==> src/rtl/sim_reset_watchdog_if.sv <==
// -----------------------------------------------------------------------------
// sim_reset_watchdog_if
// Groups the supervision signals between the reset watchdog and the
// supervised CPU/testbench side.
//
//   heartbeat  : commit pulse from the core
//   halt_req   : program-end request from the core
//   rst_out    : per-domain active-high resets
//   running    : high while the core is being supervised in RUN
//   done       : sticky end-of-run flag
//   done_code  : end reason (0 none, 1 halt, 2 timeout, 3 stall)
//   cycle_cnt  : run-cycle count
//
// The master modport is the watchdog itself.
// The slave modport is the supervised side, which drives heartbeat/halt_req
// and observes everything else.
// -----------------------------------------------------------------------------
interface sim_reset_watchdog_if #(
   parameter int N_RST = 2,
   parameter int CNT_W = 32
);
   logic             heartbeat;
   logic             halt_req;
   logic [N_RST-1:0] rst_out;
   logic             running;
   logic             done;
   logic [1:0]       done_code;
   logic [CNT_W-1:0] cycle_cnt;

   modport master (
      input  heartbeat,
      input  halt_req,
      output rst_out,
      output running,
      output done,
      output done_code,
      output cycle_cnt
   );

   modport slave (
      output heartbeat,
      output halt_req,
      input  rst_out,
      input  running,
      input  done,
      input  done_code,
      input  cycle_cnt
   );
endinterface

==> src/rtl/sim_reset_watchdog.sv <==
// -----------------------------------------------------------------------------
// sim_reset_watchdog
// Reset sequencing and run supervision for the simulation top.
//
// Reset release:
//   - Releases N_RST reset domains in a staggered order after rst falls.
//
// Run supervision:
//   - Counts run cycles.
//   - Ends the run on a halt request, a global timeout or a commit stall.
//
// Ports:
//   clk  : single rising-edge clock
//   rst  : asynchronous active-high reset
//   wd   : sim_reset_watchdog_if.master
//          (heartbeat/halt_req in; rst_out, running, done, done_code and
//          cycle_cnt out, all registered)
//
// Parameter constraints:
//   - N_RST >= 1 and RST_CYCLES >= 1.
//   - The last release threshold, RST_CYCLES + (N_RST-1)*STAGGER, must fit
//     in CNT_W bits.
//   - TIMEOUT = 0 disables the timeout check.
//   - STALL_LIMIT = 0 disables the stall check.
// -----------------------------------------------------------------------------
module sim_reset_watchdog #(
   parameter int N_RST       = 2,
   parameter int RST_CYCLES  = 25,
   parameter int STAGGER     = 4,
   parameter int CNT_W       = 32,
   parameter int TIMEOUT     = 1500,
   parameter int STALL_LIMIT = 256
) (
   input  logic                 clk,
   input  logic                 rst,
   sim_reset_watchdog_if.master wd
);

   localparam logic [CNT_W-1:0] ONE       = CNT_W'(1);
   localparam logic [CNT_W-1:0] LAST_THR  = CNT_W'(RST_CYCLES + (N_RST - 1) * STAGGER);
   localparam logic [CNT_W-1:0] TIMEOUT_V = CNT_W'(TIMEOUT);
   localparam logic [CNT_W-1:0] STALL_V   = CNT_W'(STALL_LIMIT);

   typedef enum logic [1:0] {
      ST_RESET,
      ST_HOLD,
      ST_RUN,
      ST_DONE
   } state_t;

   state_t           state;
   logic [CNT_W-1:0] hold_cnt;
   logic [CNT_W-1:0] idle_cnt;
   logic [CNT_W-1:0] cycle_q;
   logic [N_RST-1:0] rst_out_q;
   logic             running_q;
   logic             done_q;
   logic [1:0]       code_q;

   logic [CNT_W-1:0] hold_next;
   logic [CNT_W-1:0] cycle_next;
   logic [CNT_W-1:0] idle_next;

   // Next-value arithmetic shared by the state machine.
   // The cycle and idle counters saturate at all ones, so a disabled timeout
   // or stall check can never wrap them back through zero.
   // The hold counter needs no saturation: it stops at the last release
   // threshold.
   always_comb begin
      hold_next  = hold_cnt + ONE;
      cycle_next = (&cycle_q) ? cycle_q : cycle_q + ONE;
      idle_next  = '0;
      if (!wd.heartbeat) begin
         idle_next = (&idle_cnt) ? idle_cnt : idle_cnt + ONE;
      end
   end

   // Main sequencer: RESET -> HOLD -> RUN -> DONE.
   //
   // RESET and HOLD share one branch because the first edge with rst low
   // already counts as hold count 1.
   //
   // Each domain drops its reset on the edge where the hold counter lands
   // exactly on its threshold.
   //
   // In RUN, exit reasons are tested in priority order (halt, then timeout,
   // then stall). The counters still advance on the exit edge, so the frozen
   // values include that last cycle.
   //
   // DONE holds every register until rst.
   always_ff @(posedge clk or posedge rst) begin
      if (rst) begin
         state     <= ST_RESET;
         hold_cnt  <= '0;
         idle_cnt  <= '0;
         cycle_q   <= '0;
         rst_out_q <= '1;
         running_q <= 1'b0;
         done_q    <= 1'b0;
         code_q    <= 2'd0;
      end else begin
         case (state)
            ST_RESET, ST_HOLD: begin
               state    <= ST_HOLD;
               hold_cnt <= hold_next;
               for (int i = 0; i < N_RST; i++) begin
                  if (hold_next == CNT_W'(RST_CYCLES + i * STAGGER)) begin
                     rst_out_q[i] <= 1'b0;
                  end
               end
               if (hold_next == LAST_THR) begin
                  state     <= ST_RUN;
                  running_q <= 1'b1;
                  cycle_q   <= '0;
                  idle_cnt  <= '0;
               end
            end
            ST_RUN: begin
               cycle_q  <= cycle_next;
               idle_cnt <= idle_next;
               if (wd.halt_req) begin
                  state     <= ST_DONE;
                  done_q    <= 1'b1;
                  running_q <= 1'b0;
                  code_q    <= 2'd1;
               end else if ((TIMEOUT != 0) && (cycle_next == TIMEOUT_V)) begin
                  state     <= ST_DONE;
                  done_q    <= 1'b1;
                  running_q <= 1'b0;
                  code_q    <= 2'd2;
               end else if ((STALL_LIMIT != 0) && (idle_next == STALL_V)) begin
                  state     <= ST_DONE;
                  done_q    <= 1'b1;
                  running_q <= 1'b0;
                  code_q    <= 2'd3;
               end
            end
            ST_DONE: begin
               state <= ST_DONE;
            end
            default: begin
               state <= ST_RESET;
            end
         endcase
      end
   end

   // Outputs come straight from registers.
   // There are no combinational paths from heartbeat/halt_req to the
   // outputs.
   assign wd.rst_out   = rst_out_q;
   assign wd.running   = running_q;
   assign wd.done      = done_q;
   assign wd.done_code = code_q;
   assign wd.cycle_cnt = cycle_q;

endmodule
==> src/flat_wrapper.sv <==
// flat-port wrapper written by rule: the top's interface ports become plain ports
module sim_reset_watchdog_flat 
#(
   parameter int N_RST       = 2,
   parameter int RST_CYCLES  = 25,
   parameter int STAGGER     = 4,
   parameter int CNT_W       = 32,
   parameter int TIMEOUT     = 1500,
   parameter int STALL_LIMIT = 256
)
  (clk, rst, wd_heartbeat, wd_halt_req, wd_rst_out, wd_running, wd_done, wd_done_code, wd_cycle_cnt);
  sim_reset_watchdog_if #(.N_RST(N_RST), .CNT_W(CNT_W)) wd_i ();
  input  logic clk;
  input  logic rst;
  input wire logic [$bits(wd_i.heartbeat)-1:0] wd_heartbeat;
  input wire logic [$bits(wd_i.halt_req)-1:0] wd_halt_req;
  output wire logic [$bits(wd_i.rst_out)-1:0] wd_rst_out;
  output wire logic [$bits(wd_i.running)-1:0] wd_running;
  output wire logic [$bits(wd_i.done)-1:0] wd_done;
  output wire logic [$bits(wd_i.done_code)-1:0] wd_done_code;
  output wire logic [$bits(wd_i.cycle_cnt)-1:0] wd_cycle_cnt;
  assign wd_i.heartbeat = wd_heartbeat;
  assign wd_i.halt_req = wd_halt_req;
  assign wd_rst_out = wd_i.rst_out;
  assign wd_running = wd_i.running;
  assign wd_done = wd_i.done;
  assign wd_done_code = wd_i.done_code;
  assign wd_cycle_cnt = wd_i.cycle_cnt;
  sim_reset_watchdog #(.N_RST(N_RST), .RST_CYCLES(RST_CYCLES), .STAGGER(STAGGER), .CNT_W(CNT_W), .TIMEOUT(TIMEOUT), .STALL_LIMIT(STALL_LIMIT)) u_core (.clk(clk), .rst(rst), .wd(wd_i));
endmodule
==> config.mk <==
export PLATFORM = ihp-sg13g2
export DESIGN_NAME = sim_reset_watchdog_flat
export DESIGN_NICKNAME = d
export VERILOG_FILES = /design/src/rtl/sim_reset_watchdog_if.sv /design/src/rtl/sim_reset_watchdog.sv /design/src/flat_wrapper.sv
export SDC_FILE = /design/constraint.sdc
export NUM_CORES = 1
export LEC_CHECK = 0
export BUFFER_PORTS_ARGS = -buffer_cell sg13g2_buf_1
export CORE_UTILIZATION = 55
export DETAILED_ROUTE_END_ITERATION = 16
export PLACE_DENSITY = 0.83
export RECOVER_POWER = 100
export SETUP_SLACK_MARGIN = 0.2
export SLEW_MARGIN = 20
export SYNTH_ARGS = -nofsm -noshare
export SYNTH_HDL_FRONTEND = slang
export SYNTH_SLANG_ARGS = --single-unit
==> constraint.sdc <==
create_clock -name clk -period 7 [get_ports clk]
set_input_delay 1.4 -clock clk [delete_from_list [all_inputs] [get_ports clk]]
set_output_delay 1.4 -clock clk [all_outputs]
set_load 0.02 [all_outputs]
==> metrics.md, run 1 <==
| Metric | Value |
|---|---|
| R2r startpoint | `u_core.hold_cnt[7]` |
| Total global routing overflow | `0` |
| DRC violations left | `0` |
| Tap cells | `0` |
| Port bufs | `41` |
| Tot GR Track Use | `9.13%` |
| CTS sink cnt | `104` |
| Post-CTS setup buffers | `0` |
| Routed vias/inst | `6.99` |
| CTS Hold Bufs | `0` |
| Least-Margin Pin Slew | `564 ps` |
| Crit. End Element | `asynchronous set/reset pin` |
| PwrDens | `113 nW/um^2` |
| Setup WS pre-CTS | `4320 ps` |
| RSZ-0062 raised after global routing | `no` |
| Internal | `1150 uW` |
| First-pass GRT wire length | `34.0 mm` |
| Mapped Area | `11100 sq um` |
| Worst flop-to-flop path endpoint | `u_core.idle_cnt[11]` |
| CP max FO | `8` |
| Minimum clock period after layout | `2360 ps` |
| Clock transition at path regs | `30 ps` |
| Setup crit start kind | `input port` |
| Tcrit/Tclk final | `33.8%` |
| Die height | `177 um` |
| Seq pwr share | `59.8%` |
| Area grow syn2layout | `7.23%` |
| Metal3 Wirelength | `8.62 mm` |
| IO Count | `42` |
| Largest net degree at the start of global routing | `17` |
| Crit path arrival time | `2490 ps` |
| Clock tree from TritonCTS | `built` |
| Combinational group share of total power | `1.2%` |
| WL Metal2 | `10.9 mm` |
| DRT iter0 DRCs | `492` |
| Root buffer cell | `buf_8` |
| Worst setup endpoint | `u_core.wd.cycle_cnt[15]` |
| Syn avg cell area | `15.8 sq um` |
| Worst Setup SP | `rst` |
| Routed len/inst | `26.7 um` |
| Mapped Nets | `705` |
| Max cap viols | `0` |
| Switching part of the total power | `14.3%` |
| Die Area | `31300 sq um` |
| Failing checks | `max-fanout violations` |
| Max-fanout violation count | `1` |
| Sw power | `191 uW` |
| Final ANT Viol Nets | `0` |
| # setup viols final | `0` |
| WS Path Type | `in2async` |
| DP Area | `11100 sq um` |
| Core box area | `19700 sq um` |
| Hold Vio Cnt, Final | `0` |
| Cells after Synth | `701` |
| Antenna cells | `0` |
| Worst slew margin | `77.5%` |
| # nets final | `763` |
| # rows | `37` |
| Max Slew Vio Count | `0` |
| Top_reg_cell synth | `dfrbpq_1` |
| Post-route cell area | `11900 sq um` |
| Status | `finished, violations left` |
| Die width | `177 um` |
| R2R depth | `9` |
| Reg2reg setup slack | `4730 ps` |
| Initial Util | `56.0%` |
| Number of synthesized register bits | `104` |
| Clock buffer depth | `2` |
| HPWL after detailed placement | `15.1 mm` |
| Share of cells above drive strength 1 | `3.53%` |
| H-Tree Depth | `4` |
| Final core utilization | `60.1%` |
| First-pass DRT Iterations | `5` |
| GPL Wtd Cong | `0.480` |
| Metal4 wire len | `927 um` |
| Vias in the first global route | `5343` |
| Synth cell types | `33` |
| Post-CTS Resized | `0` |
| Routed WL | `20.4 mm` |
| Maximum clock frequency | `0.423 GHz` |
| Setup ws final | `4640 ps` |
| Min-Delay Path Depth | `1` |
| Synth warnings | `1` |
| Clock share of power | `38.9%` |
| DR vias | `5351` |
| Setup total negative slack | `0 ps` |
| Clock Latency Late Sink | `300 ps` |
| Pleak | `0.563 uW` |
| Clock skew | `14.7 ps` |
| Number of buffers created by CTS | `17` |
| Hold Path Class | `reg2reg` |
| Sequential element share of the synthesized area | `46.1%` |
| Req. time, crit path | `7120 ps` |
| Initial antenna violation count | `0` |
| Maximum VDD drop | `2670 uV` |
[worst min-delay path by stage]
stage,startpoint,to
2_1_floorplan,u_core.hold_cnt[8],u_core.hold_cnt[8]
3_3_place_gp,u_core.hold_cnt[8],u_core.hold_cnt[8]
3_5_place_dp,u_core.hold_cnt[3],u_core.hold_cnt[3]
4_1_cts,u_core.hold_cnt[3],u_core.hold_cnt[3]
5_1_grt,u_core.hold_cnt[15],u_core.hold_cnt[15]
6_report,u_core.hold_cnt[3],u_core.hold_cnt[3]
[cell families (layout without fill, tap and decap cells)]
logic type	count (synthesis)	in the layout	synth area share, %
and+or+nand+nor	340	340	29.8
AOI/OAI and AO/OA	138	138	12.1
DFF	104	104	46.1
buffers and inverters	82	146	7.07
xor gates and xnor gates	33	33	4.33
muxes	4	4	0.656
[state kept, by name (all words and copies together) (netlist names)]
name,flops
u_core.wd.done_code,2
u_core.wd.cycle_cnt,32
u_core.state,2
u_core.hold_cnt,32
u_core.wd.done,1
u_core.wd.running,1
u_core.idle_cnt,32
u_core.wd.rst_out,2
[synthesized netlist by cell type (19+ instances only)]
cell	n	area share [%]
a21oi_1	34	2.8
and4_1	19	2.5
buf_1	20	1.3
dfrbpq_1	104	46
inv_1	30	1.5
nand2_1	52	3.4
nand3_1	42	3.4
nand4_1	34	3.3
nor2_1	50	3.3
nor2b_1	23	1.9
nor3_1	38	3.1
nor4_1	19	1.9
o21ai_1	85	7.0
xnor2_1	24	3.1
[metal layers]
layer / vias up / track usage [%] / part of all wire (%)
Metal5: - / 0 / 0
Metal4: 0 / 0.145 / 4.5
Metal3: 178 / 13.4 / 42
Metal2: 2492 / 24.2 / 53
Metal1: 2681 / - / -
[stage by stage]
step	instances	total power, uW	hold slack, ps
2_1_floorplan	701	821	266
3_3_place_gp	740	824	279
3_5_place_dp	740	825	289
4_1_cts	765	1350	300
5_1_grt	765	1370	315
6_report	765	1340	299
[power by group through the flow]
stage | Clock, uW | Sequential [uW] | Combinational [uW]
after floorplan | 0 | 811 | 9.67
after detailed placement | 0 | 808 | 16.8
after CTS | 528 | 801 | 16.8
final | 521 | 801 | 16.6
after global placement | 0 | 808 | 16.2
after global routing | 551 | 801 | 18.6
[layout by cell type (no fill, tap or decap), types with 2 or more instances in the layout]
master,n
a21o_1,9
a21oi_1,35
a221oi_1,7
and2_1,15
and3_1,15
and4_1,19
buf_1,91
buf_16,16
dfrbpq_1,104
inv_1,38
mux2_1,4
nand2_1,52
nand2b_1,11
nand3_1,42
nand4_1,34
nor2_1,51
nor2b_1,23
nor3_1,40
nor3_2,3
nor4_1,20
nor4_2,6
o21ai_1,85
or2_1,5
or3_1,2
xnor2_1,24
xor2_1,9
[final cells by class]
type                       instances  area (sq um)
clock inverter                     8          43.5
clock buffer                      17           749
multi-input combinational        515          5150
timing repair buffer              91           660
inverter                          30           163
sequential                       104          5090
fill                             991          7880
[worst max-delay path, stage by stage]
cell   delay, ps
buf_1         50
inv_1        120
buf_1        180
buf_1        240
buf_1        240
buf_1        250
No activity file was read; power rests on OpenSTA's default activity.
==> run 2: changes to the inputs <==
--- a/config.mk
+++ b/config.mk
@@ -5,6 +5,7 @@
 export SDC_FILE = /design/constraint.sdc
 export NUM_CORES = 1
 export LEC_CHECK = 0
+export ABC_AREA = 1
 export BUFFER_PORTS_ARGS = -buffer_cell sg13g2_buf_1
 export CORE_UTILIZATION = 55
 export DETAILED_ROUTE_END_ITERATION = 16
==> constraint.sdc (replaced) <==
create_clock -name clk -period 2.2 [get_ports clk]
set_input_delay 0.44 -clock clk [delete_from_list [all_inputs] [get_ports clk]]
set_output_delay 0.44 -clock clk [all_outputs]
set_load 0.02 [all_outputs]
==> run 2 against run 1 <==
The run ends with max-fanout violations, negative setup slack unresolved. Die area is 1.5% higher. Sequential power rose to 3.2 times the previous value. Cell count grew 64%. Global-route usage grew 4.9 points. First-iteration DRC count is 110% higher. Clock skew rose by 1.0 ps. Hold slack lost 6.1 ps. Clock power rose to 3.4 times the previous value. Largest power group unchanged.
==> metrics.md, run 2 <==
| Metric | Value |
|---|---|
| Sw power | `737 uW` |
| # setup viols final | `91` |
| CP peak stage delay | `250 ps` |
| Top_reg_cell synth | `dfrbpq_1` |
| Top Metal Used | `Metal5` |
| Setup total negative slack | `-104790 ps` |
| Number of synthesized register bits | `104` |
| Initial Util | `56.5%` |
| RSZ-0062 raised after global routing | `yes` |
| Core box area | `19900 sq um` |
| Hold path endpoint | `u_core.idle_cnt[8]` |
| Ranking of synthesized cells by area | `dfrbpq_1, nand2_1, nand3_1` |
| Count leader, synth | `nand2_1` |
| Syn avg cell area | `14.5 sq um` |
| Cells after Synth | `780` |
| R2R depth | `29` |
| Mapped Nets | `784` |
| Synth cell types | `29` |
| Final ANT Viol Nets | `0` |
| Hold Vio Cnt, Final | `0` |
| Clock share of power | `39.4%` |
| Maximum clock frequency | `0.275 GHz` |
| Number of buffers created by CTS | `17` |
| Antenna cells | `0` |
| IO Count | `42` |
| R2r startpoint | `u_core.hold_cnt[0]` |
| Die Area | `31700 sq um` |
| Xor/xnor cell area share of the yosys netlist | `8.11%` |
| Most frequent cells in the layout | `buf_1, nand2_1, dfrbpq_1, nand3_1, inv_1` |
| First-pass DRT Iterations | `5` |
| Simple logic cell fraction of the synthesized area | `30.9%` |
| Switching part of the total power | `16.6%` |
| Port bufs | `41` |
| Vias in the first global route | `7384` |
| Largest net degree at the start of global routing | `17` |
| Fillers | `599` |
| Clock tree from TritonCTS | `built` |
| CP max FO | `8` |
| Largest family of logic cells by synthesized area | `simple AND/OR/NAND/NOR gates` |
| Total global routing overflow | `0` |
| Worst flop-to-flop path endpoint | `u_core.idle_cnt[22]` |
| Req. time, crit path | `2370 ps` |
| WS Path Type | `reg2reg` |
| Setup ws final | `-1440 ps` |
| Routed vias/inst | `6.78` |
| Initial antenna violation count | `0` |
| # rows | `37` |
| Worst Hold Launch | `u_core.idle_cnt[8]` |
| Min-Delay Path Depth | `2` |
| Tcrit/Tclk final | `165%` |
| Failing checks | `max-fanout violations, negative setup slack` |
| Synth warnings | `1` |
| Root buffer cell | `buf_8` |
| H-Tree Depth | `4` |
| DRT iter0 DRCs | `1036` |
| Sequential element share of the synthesized area | `45.2%` |
| Top post-synthesis cells by count | `nand2_1, dfrbpq_1, nand3_1` |
| Most frequent CP cell | `nor2_2` |
| Combinational group share of total power | `2.7%` |
| Pleak | `0.390 uW` |
| Tap cells | `0` |
| Area grow syn2layout | `45.0%` |
| Post-synthesis mux area share | `1.29%` |
| Clock skew | `15.6 ps` |
| HPWL after detailed placement | `16.9 mm` |
| PwrDens | `271 nW/um^2` |
| Hold Path Class | `reg2reg` |
| Share of cells above drive strength 1 | `16.5%` |
| Max cap viols | `0` |
| Setup crit start kind | `flip-flop` |
| Max Slew Vio Count | `0` |
| Clock buffer depth | `2` |
| Slowest cell on crit path | `nor4_2` |
| Least-Margin Pin Slew | `444 ps` |
| Post-synthesis compound-gate area fraction | `7.47%` |
| Clock Latency Late Sink | `310 ps` |
| GPL Wtd Cong | `0.490` |
| Tot GR Track Use | `14.0%` |
| Synth area leader | `dfrbpq_1` |
| Hold_ws | `293 ps` |
| WL Metal2 | `18.1 mm` |
| Seq pwr share | `57.9%` |
| Crit. End Element | `flip-flop` |
| Most common cell after layout, fill and taps aside | `buf_1` |
| Metal4 wire len | `7.87 mm` |
| Crit path arrival time | `3800 ps` |
| CTS sink cnt | `104` |
| Routed len/inst | `31.5 um` |
| Max-fanout violation count | `1` |
| Setup WS pre-CTS | `-810 ps` |
| Routed WL | `39.4 mm` |
| Clock transition at path regs | `30 ps` |
| Internal | `3700 uW` |
| DRC violations left | `0` |
| Metal3 Wirelength | `13.3 mm` |
| Mapped Area | `11300 sq um` |
| Status | `finished, violations left` |
| Die height | `178 um` |
| DR vias | `8487` |
| Die width | `178 um` |
| Yosys top cell area share | `45.2%` |
| First-pass GRT wire length | `50.6 mm` |
| Worst slew margin | `82.3%` |
| # nets final | `1249` |
| Minimum clock period after layout | `3640 ps` |
| Reg2reg setup slack | `-1440 ps` |
| Maximum VDD drop | `8710 uV` |
==> run 2: cell count changes after synthesis, sizes merged, moves of 18 or more <==
cell and change:
and4 -19, buf -18, inv +50, nand2 +99, nand3 +55, nand4 -18
o21ai -29, xnor2 +22
==> run 2: what timing repair did <==
action | CTS | global route
setup endpoints to repair | 82 | 92
setup buffers | 185 | 19
pin swaps | 11 | 44
hold endpoints to repair | 0 | 0
resized for setup | 45 | 108
hold buffers | 0 | 0
==> run 2: final cells by class <==
cell class | instances | area, sq um | area share, %
Multi-Input combinational cell | 562 | 5640 | 34.5
Sequential cell | 104 | 5110 | 31.2
Timing Repair Buffer | 480 | 4360 | 26.7
Clock buffer | 17 | 749 | 4.58
Inverter | 80 | 441 | 2.70
Clock inverter | 8 | 43.5 | 0.266
==> run 2: metal layers <==
| layer | GRT usage, % | vias up |
|---|---|---|
| Metal4 | 3.21 | 21 |
| Metal3 | 17.1 | 959 |
| Metal5 | 0 | - |
| Metal1 | - | 3578 |
| Metal2 | 38.7 | 3929 |
==> run 2: worst max-delay path by stage <==
stage               slack, ps                 endpoint  depth (start not counted)                   start
floorplan                -700  u_core.wd.cycle_cnt[24]                         29      u_core.hold_cnt[3]
global placement         -610   u_core.wd.done_code[1]                         28  u_core.wd.cycle_cnt[1]
detailed placement       -810   u_core.wd.cycle_cnt[3]                         28      u_core.hold_cnt[3]
CTS                      -770   u_core.wd.cycle_cnt[3]                         29      u_core.hold_cnt[2]
global route            -1690      u_core.idle_cnt[22]                         29      u_core.hold_cnt[0]
finish                  -1440      u_core.idle_cnt[22]                         29      u_core.hold_cnt[0]
==> run 2: cell families (layout without fill, tap and decap cells) <==
group,Yosys count,after routing
multiplexers,8,8
XOR/XNOR,63,63
AO/OA/AOI/OAI,88,88
AND/OR/NAND/NOR,403,403
buffers and inverters,114,585
flip-flops,104,104
==> run 2: power by group through the flow <==
| stage | Sequential, uW | Clock [uW] | Combinational (uW) |
|---|---|---|---|
| after floorplan | 2600 | 0 | 41.9 |
| after detailed placement | 2580 | 0 | 90.5 |
| after CTS | 2560 | 1680 | 99.6 |
| after global placement | 2580 | 0 | 88.1 |
| final | 2560 | 1750 | 120 |
| after global routing | 2560 | 1810 | 126 |
==> run 2: stage by stage <==
step           utilization (%)  total power (uW)  cell area [sq um]  std cells
2_1_floorplan                -              2640              11500        780
3_3_place_gp              66.0              2670              13200       1022
3_5_place_dp              66.0              2670              13200       1022
4_1_cts                   78.7              4340              15700       1232
5_1_grt                   82.0              4500              16300       1251
6_report                  82.0              4430              16300       1251
==> run 2: worst max-delay path: cells and delay by family (launching register included) <==
family                    cells  cell delay [ps]
buffers and inverters         3              320
DFF                           1              210
and+or+nand+nor              25             2760
xor gates and xnor gates      1              210
==> run 3: changes to the inputs <==
--- a/config.mk
+++ b/config.mk
@@ -6,7 +6,7 @@
 export NUM_CORES = 1
 export LEC_CHECK = 0
 export ABC_AREA = 1
-export BUFFER_PORTS_ARGS = -buffer_cell sg13g2_buf_1
+export BUFFER_PORTS_ARGS = -buffer_cell sg13g2_buf_2
 export CORE_UTILIZATION = 55
 export DETAILED_ROUTE_END_ITERATION = 16
 export PLACE_DENSITY = 0.83
==> run 3 against run 2 <==
The flow still finishes with violations (max-fanout violations, negative setup slack). Clock-buffer cell count grew 6. Flip-flop and latch count stayed put. Routed wire length fell by 15%. Sequential share of layout area rose by 0.89 points. Clock skew decreased by 3.7 ps. Register-to-register slack improved by 330 ps. First-iteration DRC count decreased by 38%. Global-route usage decreased by 2.3 points. Via count fell by 8.0%. Non-clock buffer count shrank 43. Final area decreased by 2.9%. Largest power group unchanged.
==> metrics.md, run 3 (synthesized netlist as in run 2, its figures left out) <==
| Metric | Value |
|---|---|
| Reg area | `5100 sq um` |
| Internal | `3720 uW` |
| R2r startpoint | `u_core.wd.cycle_cnt[0]` |
| CP max FO | `2` |
| CP peak stage delay | `200 ps` |
| Worst path bufs/invs | `34` |
| Die height | `178 um` |
| # nets final | `1206` |
| Minimum clock period after layout | `3310 ps` |
| Fillers | `676` |
| Max Slew Vio Count | `0` |
| Slowest cell on crit path | `dfrbpq_2` |
| Final core utilization | `79.6%` |
| Least-Margin Pin Slew | `337 ps` |
| Vias in the first global route | `6767` |
| Seq pwr share | `58.0%` |
| Total global routing overflow | `0` |
| Crit. End Element | `flip-flop` |
| Clock share of power | `39.5%` |
| Most common cell after layout, fill and taps aside | `buf_1` |
| H-Tree Depth | `4` |
| Clock tree from TritonCTS | `built` |
| Worst flop-to-flop path endpoint | `u_core.wd.cycle_cnt[5]` |
| GPL Wtd Cong | `0.492` |
| Max-fanout violation count | `1` |
| Antenna cells | `0` |
| Failing checks | `max-fanout violations, negative setup slack` |
| Die width | `178 um` |
| Hold Vio Cnt, Final | `0` |
| Root buffer cell | `buf_8` |
| Req. time, crit path | `2380 ps` |
| Initial antenna violation count | `0` |
| Cell family with most CP delay | `buffers and inverters` |
| Clock skew | `12.0 ps` |
| Switching part of the total power | `15.7%` |
| Tot GR Track Use | `11.8%` |
| Pleak | `0.403 uW` |
| Crit path arrival time | `3490 ps` |
| Core box area | `19900 sq um` |
| Max cap viols | `0` |
| Die Area | `31700 sq um` |
| Clock transition at path regs | `30 ps` |
| Initial Util | `56.5%` |
| Share of cells above drive strength 1 | `16.7%` |
| Min-Delay Path Depth | `1` |
| DRC violations left | `0` |
| Area of the multi-input gates | `5590 sq um` |
| R2R depth | `40` |
| Sw power | `695 uW` |
| Final ANT Viol Nets | `0` |
| WS Path Type | `reg2reg` |
| First-pass DRT Iterations | `5` |
| Worst Hold Launch | `u_core.wd.done` |
| Hold Path Class | `reg2reg` |
| Most frequent CP cell | `buf_1` |
| Worst slew margin | `86.5%` |
| Final non-filler cell total | `1214` |
| First-pass GRT wire length | `42.8 mm` |
| Status | `finished, violations left` |
| Clock buffer depth | `2` |
| # setup viols final | `82` |
| Maximum clock frequency | `0.302 GHz` |
| Routed len/inst | `27.5 um` |
| HPWL after detailed placement | `16.3 mm` |
| Clock Latency Late Sink | `300 ps` |
| Placed cells | `1032` |
| Maximum VDD drop | `5960 uV` |
| Reg2reg setup slack | `-1110 ps` |
| Setup ws final | `-1110 ps` |
| # rows | `37` |
| Number of buffers created by CTS | `17` |
| Area grow syn2layout | `40.9%` |
| PwrDens | `278 nW/um^2` |
| RSZ-0062 raised after global routing | `yes` |
| DRT iter0 DRCs | `644` |
| Tot Pwr | `4420 uW` |
| Tcrit/Tclk final | `151%` |
| Worst Setup SP | `u_core.wd.cycle_cnt[0]` |
| Most frequent cells in the layout | `buf_1, nand2_1, dfrbpq_1, nand3_1, inv_1` |
| Routed WL | `33.3 mm` |
| DR vias | `7805` |
| Largest net degree at the start of global routing | `17` |
| Routed vias/inst | `6.43` |
| CTS sink cnt | `104` |
| Tap cells | `0` |
| Hold path endpoint | `u_core.wd.done` |
| Setup crit start kind | `flip-flop` |
| Port bufs | `41` |
| Combinational group share of total power | `2.4%` |
| IO Count | `42` |
[run 3: changes by cell type in the layout (fill, tap and decap cells not counted), sizes merged]
cell,before,now
buf,497,460
[run 3: timing repair]
action                                  4_1_cts  5_1_grt
pin swaps                                     7       24
resized for setup                            22       98
hold buffers                                  0        0
setup buffers                               129       22
endpoints found under the setup margin       80       89
[run 3: per-layer routing]
layer | share of wire [%] | GRT usage, % | up-vias | wire length (um)
Metal5 | 0.16 | 0 | - | 54
Metal2 | 49 | 31.7 | 3617 | 16400
Metal3 | 35 | 15.6 | 673 | 11700
Metal4 | 16 | 1.81 | 18 | 5220
Metal1 | - | - | 3497 | -
[run 3: cell type report]
class / instances / share of cell area (%)
Inverter: 80 / 2.80
Clock buffer: 23 / 4.99
Sequential cell: 104 / 32.1
Clock inverter: 8 / 0.274
Multi-Input combinational cell: 562 / 35.2
Timing Repair Buffer: 437 / 24.6
[run 3: worst reg2reg max path, delay by kind of cell (launching register included)]
kind | cells | stage delay [ps]
AOI/OAI and AO/OA | 1 | 110
xor gates and xnor gates | 1 | 100
buffers and inverters | 34 | 2380
DFF | 1 | 200
and+or+nand+nor | 4 | 360
[run 3: worst max-delay path by stage]
stage / endpoint / cells after the start
global route: u_core.wd.cycle_cnt[5] / 40
floorplan: u_core.wd.cycle_cnt[24] / 29
finish: u_core.wd.cycle_cnt[5] / 40
global placement: u_core.wd.done_code[0] / 28
detailed placement: u_core.wd.done_code[0] / 28
CTS: u_core.idle_cnt[4] / 29
[run 3: power by group through the flow]
| stage | registers [uW] | clock network [uW] | logic (uW) |
|---|---|---|---|
| 3_5_place_dp | 2580 | 0 | 92.4 |
| 2_1_floorplan | 2600 | 0 | 41.9 |
| 6_report | 2560 | 1750 | 108 |
| 4_1_cts | 2560 | 1720 | 96.6 |
| 5_1_grt | 2560 | 1820 | 117 |
| 3_3_place_gp | 2580 | 0 | 91.0 |
[run 3: through the flow]
stage          TNS [ps]  hold WS, ps  setup slack, ps  area, sq um
6_report         -66900          294            -1110        15900
5_1_grt          -88610          311            -1240        15900
4_1_cts          -38960          288             -586        15200
3_5_place_dp     -43720          280             -662        13300
3_3_place_gp     -33260          271             -547        13300
2_1_floorplan    -48840          260             -700        11500
